## config.mk

```make
export PLATFORM = asap7
export DESIGN_NAME = ejtag_mem_bridge
export DESIGN_NICKNAME = d
export VERILOG_FILES = /design/src/rtl/ejtag_mem_bridge.sv
export SDC_FILE = /design/constraint.sdc
export NUM_CORES = 1
export LEC_CHECK = 0
export BUFFER_PORTS_ARGS = -buffer_cell BUFx2_ASAP7_75t_R
export CORE_MARGIN = 1.5
export CORE_UTILIZATION = 49
export CORNER = BC
export CTS_CLUSTER_DIAMETER = 15
export CTS_CLUSTER_SIZE = 40
export DETAILED_ROUTE_END_ITERATION = 6
export PLACE_DENSITY = 0.79
export SYNTH_ARGS = -nofsm -noshare
export SYNTH_HDL_FRONTEND = slang
export SYNTH_SLANG_ARGS = --single-unit
```

## constraint.sdc

```tcl
# times in ps, capacitances in fF
create_clock -name TCK -period 272 [get_ports TCK]
set_input_delay 40.8 -clock TCK [delete_from_list [all_inputs] [get_ports TCK]]
set_output_delay 40.8 -clock TCK [all_outputs]
set_load 0.5 [all_outputs]
```

## src/rtl/ejtag_mem_bridge.sv

```systemverilog
// EJTAG memory bridge: turns ADDRESS/DATA/CONTROL register updates into
// single byte/half/word bus accesses with status, autoinc and timeout.
//
// Ports:
//   TCK, TRST        clock (rising edge) and async active-low reset
//   upd_addr/addr_in ADDRESS register update pulse and value
//   upd_data/data_in DATA register update pulse and value
//   upd_ctrl/ctrl_in CONTROL update: [0] GO [1] WRITE [3:2] SIZE
//                    [4] AUTOINC [5] CLRERR
//   data_cap         read data (zero-extended lane) for DATA capture
//   ctrl_cap         status: [0] BUSY [1] DONE [2] ERR [3] TIMEOUT
//                    [4] ALIGN [5] OVERRUN [15:8] timeout count
//   busy             access in flight
//   bus_*            request/response bus, one access at a time
module ejtag_mem_bridge #(
  parameter int TIMEOUT = 255
) (
  input  logic        TCK,
  input  logic        TRST,
  input  logic        upd_addr,
  input  logic [31:0] addr_in,
  input  logic        upd_data,
  input  logic [31:0] data_in,
  input  logic        upd_ctrl,
  input  logic [31:0] ctrl_in,
  output logic [31:0] data_cap,
  output logic [31:0] ctrl_cap,
  output logic        busy,
  output logic        bus_req,
  output logic        bus_we,
  output logic [31:0] bus_addr,
  output logic [31:0] bus_wdata,
  output logic [3:0]  bus_be,
  input  logic        bus_ack,
  input  logic        bus_err,
  input  logic [31:0] bus_rdata
);

  localparam logic [31:0] TO = 32'(TIMEOUT);

  typedef enum logic {IDLE, BUS} state_t;

  state_t      state_q, state_d;
  logic [31:0] addr_q, data_q, dcap_q, cnt_q;
  logic [1:0]  size_q;
  logic        we_q, inc_q;
  logic        done_q, err_q, tmo_q, algn_q, ovr_q;

  logic        in_bus, go, clr, misal;
  logic        start, bad, ok, fail;
  logic        tmo_hit, ovr_hit;
  logic [31:0] cnt_inc, step;
  logic [3:0]  be;
  logic [31:0] wdat, rd_lane;
  logic [7:0]  rd_byte, cnt_sat;
  logic        ctrl_unused;

  assign ctrl_unused = ^ctrl_in[31:6];

  assign in_bus  = (state_q == BUS);
  assign go      = upd_ctrl & ctrl_in[0];
  assign clr     = upd_ctrl & ctrl_in[5];
  assign start   = ~in_bus & go & ~misal;
  assign bad     = ~in_bus & go & misal;
  assign ok      = in_bus & bus_ack & ~bus_err;
  assign fail    = in_bus & bus_err;
  assign cnt_inc = cnt_q + 32'd1;
  // ack/err in the same cycle beat the timeout
  assign tmo_hit = in_bus & ~bus_ack & ~bus_err
                 & (cnt_inc >= TO);
  assign ovr_hit = in_bus & (upd_addr | upd_data | go);

  // alignment uses the already-latched address
  always_comb begin
    misal = 1'b0;
    unique case (ctrl_in[3:2])
      2'b00: misal = 1'b0;
      2'b01: misal = addr_q[0];
      2'b10: misal = |addr_q[1:0];
      2'b11: misal = 1'b1;
    endcase
  end

  always_comb begin
    rd_byte = bus_rdata[7:0];
    unique case (addr_q[1:0])
      2'b00: rd_byte = bus_rdata[7:0];
      2'b01: rd_byte = bus_rdata[15:8];
      2'b10: rd_byte = bus_rdata[23:16];
      2'b11: rd_byte = bus_rdata[31:24];
    endcase
  end

  always_comb begin
    be      = 4'b1111;
    wdat    = data_q;
    rd_lane = bus_rdata;
    step    = 32'd4;
    unique case (size_q)
      2'b00: begin
        be      = 4'b0001 << addr_q[1:0];
        wdat    = {4{data_q[7:0]}};
        rd_lane = {24'd0, rd_byte};
        step    = 32'd1;
      end
      2'b01: begin
        be      = addr_q[1] ? 4'b1100 : 4'b0011;
        wdat    = {2{data_q[15:0]}};
        rd_lane = addr_q[1] ? {16'd0, bus_rdata[31:16]}
                            : {16'd0, bus_rdata[15:0]};
        step    = 32'd2;
      end
      default: begin
        be      = 4'b1111;
        wdat    = data_q;
        rd_lane = bus_rdata;
        step    = 32'd4;
      end
    endcase
  end

  always_ff @(posedge TCK or negedge TRST) begin
    if (!TRST) state_q <= IDLE;
    else       state_q <= state_d;
  end

  always_comb begin
    state_d = state_q;
    unique case (1'b1)
      (state_q == IDLE): if (start) state_d = BUS;
      (state_q == BUS):
        if (bus_ack | bus_err | tmo_hit) state_d = IDLE;
    endcase
  end

  always_ff @(posedge TCK or negedge TRST) begin
    if (!TRST) begin
      addr_q <= '0;
      data_q <= '0;
      dcap_q <= '0;
      cnt_q  <= '0;
      size_q <= '0;
      we_q   <= 1'b0;
      inc_q  <= 1'b0;
      done_q <= 1'b0;
      err_q  <= 1'b0;
      tmo_q  <= 1'b0;
      algn_q <= 1'b0;
      ovr_q  <= 1'b0;
    end else begin
      if (!in_bus && upd_addr) addr_q <= addr_in;
      if (!in_bus && upd_data) data_q <= data_in;
      if (!in_bus && go) done_q <= 1'b0;
      if (start) begin
        we_q   <= ctrl_in[1];
        size_q <= ctrl_in[3:2];
        inc_q  <= ctrl_in[4];
        cnt_q  <= '0;
      end
      if (in_bus && !bus_ack && !bus_err)
        cnt_q <= cnt_inc;
      if (ok) begin
        done_q <= 1'b1;
        if (!we_q) dcap_q <= rd_lane;
        if (inc_q) addr_q <= addr_q + step;
      end
      // clear first, a same-edge event re-sets the bit
      err_q  <= (err_q  & ~clr) | fail;
      tmo_q  <= (tmo_q  & ~clr) | tmo_hit;
      algn_q <= (algn_q & ~clr) | bad;
      ovr_q  <= (ovr_q  & ~clr) | ovr_hit;
    end
  end

  assign cnt_sat = (|cnt_q[31:8]) ? 8'hFF : cnt_q[7:0];

  assign bus_req   = in_bus;
  assign busy      = in_bus;
  assign bus_we    = in_bus & we_q;
  assign bus_addr  = in_bus ? addr_q : '0;
  assign bus_be    = in_bus ? be : '0;
  assign bus_wdata = in_bus ? wdat : '0;
  assign data_cap  = dcap_q;
  assign ctrl_cap  = {16'd0, cnt_sat, 2'b00, ovr_q, algn_q,
                      tmo_q, err_q, done_q, in_bus};

endmodule
```

==> results.json, run 1 <==
{
  "gr-total-overflow": 0,
  "io_pins": 270,
  "dr_wl_m4_um": 496,
  "vias": 11322,
  "clockRootBuffer": "BUFx4",
  "remaining_drc_errors": 0,
  "yosysWarnings": 1,
  "r2r.worst_path.cells": 8,
  "synthDistinctLibCells": 41,
  "start_util_pct": 49.6,
  "wl_m3_mm": 1.67,
  "cts_buffer_depth": 2,
  "grt_max_degree": 44,
  "period_needed_ps": 272,
  "crit_type": "reg2out",
  "hold_start": "addr_in[8]",
  "rsz0062_at_grt": "true",
  "wl_per_cell_um": 2.26,
  "cts.sinks": 138,
  "place.port_buffers": 225,
  "arrival_ps": 231,
  "clk_pin_slew_ps": 13,
  "insertion_delay_ps": 62,
  "coreArea_um2": 256,
  "seqCellArea_um2": 52.3,
  "drt_wl_total_mm": 3.51,
  "viasPerCell": 7.27,
  "ir_drop_mv": 8.42,
  "worst_pin_slew_ps": 115,
  "ys_ff_latch": 138,
  "grt_pass1_vias": 10159,
  "setup_violations": 0,
  "synth_area_per_cell_um2": 0.132,
  "die_w_um": 19.1,
  "r2r_slack_ps": 6,
  "h-tree-depth": 4,
  "n_fill_cell": 1338,
  "r2r_end": "bus_req",
  "synthFlopType": "DFFASRHQNx1",
  "cp-end-kind": "primary output",
  "async_reset_ff_share_pct": 100,
  "slew_violations": 0,
  "syn_to_final_growth_pct": 31.1,
  "grt_pass1_wl_mm": 5.29,
  "grt_use_total_pct": 11.1,
  "worstHoldPathCells": 3,
  "worst_hold_path.endpoint": "addr_q[8]",
  "synthesis.area_um2": 127,
  "cp.required_ps": 231,
  "wl_m2_mm": 1.14,
  "min_period_over_period_pct": 99.8,
  "p_per_area_nw_per_um2": 16700,
  "synthCells": 965,
  "insertedDiodeCount": 0,
  "nNetsFinal": 1562,
  "dp_hpwl_mm": 2.57,
  "die-height_um": 19.1,
  "final_layout_size_suffix_gt1_share_pct": 40.0,
  "first_pass_iters": 4,
  "worstReg2RegStart": "cnt_q[4]",
  "fin_tns_setup_ps": 0,
  "start_kind": "flop",
  "skew_ps": 3.70,
  "status": "finished, final reports clean",
  "gp_congestion": 0.588,
  "crit_path_max_fanout": 8,
  "finalHoldViolCount": 0,
  "multi_input_area_um2": 63.4,
  "cts_tree": "built",
  "ys_seq_area_share_pct": 41.1,
  "p_leak_uw": 0.0870,
  "dr.first_iter.drc_count": 315,
  "antenna_left": 0,
  "dieArea_um2": 365,
  "timing.fmax_ghz": 3.68,
  "critPathLaunch": "cnt_q[15]",
  "numCtsBuffers": 17,
  "hp-class": "in2reg",
  "finalPower_uw": 2790,
  "relSlewSlack_pct": 64.0,
  "rows": 59,
  "drv_cap": 0
}
## cells in the final DEF (no fill, tap or decap), drive strengths merged, types with 15 or more instances in the layout
master / count
OR4: 24
TIELO: 18
OA21: 37
TIEHI: 138
AND2: 29
AND3: 31
OR3: 39
DFFASRHQN: 138
BUF: 405
OR2: 34
OA211: 33
OAI21: 26
AO221: 15
NOR2: 97
NAND2: 43
AO21: 127
INV: 107
AO32: 22
## per-stage QoR
step / hold slack (ps) / instances / instance area [um2] / utilization [%] / worst slack [ps]
global route: 0.0224 / 1557 / 167 / 65.1 / -4.35
global placement: 38.9 / 1422 / 152 / 59.3 / 11.1
floorplan: 23.9 / 1119 / 134 / - / 2.97
detailed placement: 39.4 / 1422 / 152 / 59.3 / 9.40
finish: 2.05 / 1557 / 167 / 65.1 / 0.414
CTS: 0.0557 / 1538 / 165 / 64.4 / -5.24
## routing by layer
metal	GRT usage [%]	part of all wire, %	vias up
M7	0	0	-
M6	0	0	2
M5	3.76	5.9	2
M4	4.11	14	178
M3	22.1	48	982
M2	24.8	32	6062
M1	-	-	4096
## worst max-delay path, stage by stage, from the launching register on
cell,delay [ps]
DFFASRHQNx1,50
AND4x1,25
AND5x1,27
AND4x2,41
NAND2x1,9
BUFx3,14
## worst max path at each step
stage	depth (start not counted)	slack (ps)	end
3_5_place_dp	8	9	bus_req
5_1_grt	5	-4	ctrl_cap[12]
3_3_place_gp	8	11	bus_req
2_1_floorplan	9	3	bus_req
6_report	5	0.4	ctrl_cap[14]
4_1_cts	6	-5	ctrl_cap[12]
## cell usage after synthesis, types with 4 or more instances
library cell	count	area, um2
AND3x1	31	2.71
OA211x2	33	3.85
INVx1	99	4.33
OR4x1	24	2.45
BUFx2	92	6.71
AND4x1	9	0.919
OAI22x1	7	1.02
AO32x1	22	2.57
OA21x2	37	3.78
AO21x1	127	11.1
AO221x1	15	2.19
DFFASRHQNx1	138	52.3
NOR2x1	97	8.49
OR5x1	9	1.05
OAI21x1	26	3.03
OR3x1	37	3.24
XNOR2x2	6	0.962
AO222x2	4	0.700
AOI21x1	4	0.467
AOI211x1	11	1.92
OR2x2	34	2.97
AND2x2	29	2.54
NAND2x1	43	3.76
BUFx3	4	0.350
## flip-flops by register name (all words and copies together) (netlist names)
name      count
tmo_q         1
data_q       32
bus_req       1
cnt_q        32
size_q        2
addr_q       32
inc_q         1
ovr_q         1
data_cap     32
done_q        1
err_q         1
we_q          1
algn_q        1
## power breakdown
group	internal, uW	switching [uW]	total [uW]
combinational	564	513	1080
sequential	805	117	921
clock	414	379	793
## cell families (layout without fill, tap and decap cells)
family | count (synthesis) | after routing | share of synthesized area (%)
buf+inv | 198 | 518 | 9.25
other cells | 2 | 156 | 0.0687
fa+ha+maj | 1 | 1 | 0.160
xor+xnor | 8 | 8 | 1.03
simple gates | 321 | 321 | 22.9
compound gates | 297 | 297 | 25.5
flops | 138 | 138 | 41.1
## final cells by class
type,instances,share of cell area (%)
multi-input combinational,627,38.0
sequential,138,31.4
timing repair buffer,387,18.1
tie,156,4.09
inverter,99,2.61
clock buffer,18,2.16
tap,118,2.06
clock inverter,14,1.63
## timing repair
item                       CTS  global route
pin swaps                   11             8
setup buffers                9             4
resized for setup           21             8
gates cloned                 1             1
hold buffers                74            17
setup endpoints to repair   34            27
hold endpoints to repair    88            17
No activity file was read; power rests on OpenSTA's default activity.
==> run 2: changes to the inputs <==
--- a/config.mk
+++ b/config.mk
@@ -5,9 +5,10 @@
 export SDC_FILE = /design/constraint.sdc
 export NUM_CORES = 1
 export LEC_CHECK = 0
+export ABC_AREA = 1
 export BUFFER_PORTS_ARGS = -buffer_cell BUFx2_ASAP7_75t_R
 export CORE_MARGIN = 1.5
-export CORE_UTILIZATION = 49
+export CORE_UTILIZATION = 50
 export CORNER = BC
 export CTS_CLUSTER_DIAMETER = 15
 export CTS_CLUSTER_SIZE = 40
==> run 2 against run 1 <==
Combinational power rose by 10%. Cell count grew 12%. Maximum frequency grew 1.7%. Synthesized cell count rose by 16%. Worst setup slack improved by 4.6 ps. Routed wire length grew 5.7%. Utilization increased by 0.13 points. First-iteration DRC count shrank 14%.
==> results.json, run 2 <==
{
  "r2r.worst_path.cells": 8,
  "worstHoldPathCells": 3,
  "hp-class": "in2reg",
  "drv_cap": 0,
  "syn_to_final_growth_pct": 29.0,
  "power_frac_clock_pct": 26.8,
  "rows": 62,
  "switchingPower_uw": 1140,
  "cts.sinks": 138,
  "final_layout_size_suffix_gt1_share_pct": 34.9,
  "viasPerCell": 6.92,
  "p_per_area_nw_per_um2": 16100,
  "cp-end-kind": "primary output",
  "drt_wl_total_mm": 3.72,
  "slowest_stage": "DFFASRHQNx1",
  "seqPwrFrac_pct": 33.2,
  "yosysWarnings": 1,
  "grt_max_degree": 42,
  "clockRootBuffer": "BUFx4",
  "io_pins": 270,
  "rsz0062_at_grt": "true",
  "synth_area_per_cell_um2": 0.127,
  "yosys-top-cells-area": "DFFASRHQNx1 (37%), NOR2x1 (11%), NAND2x1 (6.6%)",
  "arrival_ps": 226,
  "cp.required_ps": 231,
  "internal_power_uw": 1820,
  "min_period_over_period_pct": 98.1,
  "max_stage_delay_ps": 47,
  "slew_violations": 0,
  "h-tree-depth": 4,
  "crit_type": "reg2out",
  "skew_ps": 10.9,
  "synthesis.area_um2": 142,
  "synth_comb_area_leader": "simple AND/OR/NAND/NOR gates",
  "dp_hpwl_mm": 2.78,
  "final_core_utilization_pct": 65.2,
  "n_fill_cell": 1404,
  "insertion_delay_ps": 69,
  "place.port_buffers": 225,
  "place_area_um2": 165,
  "ys_ff_latch": 138,
  "first_pass_iters": 4,
  "status": "finished, final reports clean",
  "synth_area_leader_cell": "DFFASRHQNx1",
  "layout_common_cells": "BUFx2 (343), NOR2x1 (184), INVx1 (140)",
  "gp_congestion": 0.590,
  "path_depth": 8,
  "start_kind": "flop",
  "synthXorXnorAreaFrac_pct": 2.04,
  "timing.fmax_ghz": 3.75,
  "switching_share_pct": 38.5,
  "p_leak_uw": 0.0936,
  "synthTopCellsByCount": "NOR2x1 (187), INVx1 (145), DFFASRHQNx1 (138)",
  "path_cells": "INVx2, BUFx12f, OR2x2, NOR2x1, INVx1, OA21x2, AOI21x1, BUFx2",
  "grt_pass1_vias": 10945,
  "die-height_um": 19.9,
  "dieArea_um2": 395,
  "period_needed_ps": 267,
  "synth_fa_ha_area_share_pct": 0.143,
  "synth_top_cell_area_share_pct": 36.7,
  "synthDistinctLibCells": 41,
  "setup_violations": 0,
  "ys_seq_area_share_pct": 36.7,
  "combPwrFrac_pct": 40.0,
  "yosysMostFrequentCell": "NOR2x1",
  "cts_tree": "built",
  "synthFlopType": "DFFASRHQNx1",
  "remaining_drc_errors": 0,
  "crit_family": "buffers and inverters",
  "relSlewSlack_pct": 63.3,
  "crit_path_max_fanout": 10,
  "start_util_pct": 50.5,
  "numCtsBuffers": 17,
  "synthSimpleGateAreaFrac_pct": 29.2,
  "die_w_um": 19.9,
  "insertedDiodeCount": 0,
  "gr-total-overflow": 0,
  "synth-compound-area-share_pct": 22.6,
  "path_buf_inv": 4,
  "ir_drop_mv": 6.23,
  "grt_use_total_pct": 11.1,
  "antenna_left": 0,
  "vias": 12042,
  "final_common_cell": "BUFx2",
  "dr.first_iter.drc_count": 270,
  "grt_pass1_wl_mm": 5.61,
  "finalHoldViolCount": 0,
  "clk_pin_slew_ps": 14,
  "async_reset_ff_share_pct": 100,
  "synthCells": 1121,
  "postLayoutCellArea_um2": 184,
  "wl_per_cell_um": 2.14,
  "nNetsFinal": 1738,
  "coreArea_um2": 282,
  "cts_buffer_depth": 2,
  "worst_pin_slew_ps": 117
}
==> run 2: changes by cell type in the layout (fill, tap and decap cells not counted), sizes merged, moves of 13 or more <==
cell   before  now
OA21       37   19
OR4        24    3
NAND2      43  119
AOI21       4   35
NAND3       1   14
OAI22       7   21
XOR2        0   18
AO21      127   94
INV       107  154
AO22        3   26
NOR2       97  198
OA211      33    9
OR3        39    1
==> run 2: layout make-up <==
class,instances,area [um2],area share (%)
clock buffers,17,3.37,1.83
inverters,148,6.71,3.65
flip-flops and latches,138,52.3,28.4
tie cells,156,6.82,3.71
well taps,124,3.62,1.97
repair buffers,395,30.0,16.3
clock inverters,15,3.59,1.95
multi-input cells,746,77.4,42.1
==> run 2: layer usage <==
layer	GRT usage, %	up-vias	wire length, um
M1	-	4462	-
M2	25.7	6466	1260
M3	22.7	948	1830
M4	2.83	166	466
M5	2.99	0	157
M6	0	0	0
M7	0.0866	-	0
==> run 2: cells by family after synthesis <==
family,Yosys count
flops,138
buf+inv,235
xor+xnor,18
compound gates,286
simple gates,441
other cells,2
fa+ha+maj,1
==> run 2: power by group through the flow <==
stage,Combinational [uW],Clock [uW],Sequential [uW]
2_1_floorplan,797,0,981
4_1_cts,1140,799,987
5_1_grt,1240,829,995
3_3_place_gp,1060,0,996
6_report,1190,795,986
3_5_place_dp,1070,0,1000
==> run 2: through the flow <==
stage	setup slack, ps	power [uW]	cells	hold WS (ps)	TNS (ps)
2_1_floorplan	32.0	1780	1275	23.9	0
3_5_place_dp	22.3	2070	1566	39.5	0
4_1_cts	0.239	2930	1709	0.198	0
3_3_place_gp	24.7	2060	1566	39.4	0
6_report	5.05	2970	1739	3.45	0
5_1_grt	-1.07	3060	1739	0.372	-1.75
==> run 2: what timing repair did <==
item | in CTS | in global routing
pin swaps | 1 | 5
endpoints found under the setup margin | 25 | 24
setup buffers | 7 | 9
cloned | 1 | 2
gates resized for setup | 16 | 9
hold endpoints to repair | 112 | 19
hold buffers | 103 | 19
==> run 2: path summary, 6_finish.rpt <==
path / start / endpoint / slack, ps
min in group asynchronous: TRST / cnt_q[15] / 5
worst max register to register: addr_q[0] / cnt_q[26] / 12
worst min register to register: ovr_q / ovr_q / 40
worst max-delay path: size_q[1] / bus_wdata[26] / 5
worst min-delay path: bus_rdata[13] / data_cap[13] / 3
max in group asynchronous: TRST / addr_q[13] / 186
==> run 2: tightest hold or removal path, stage by stage <==
cell and delay, ps:
BUFx2 11, AO22x1 14, AO21x1 14
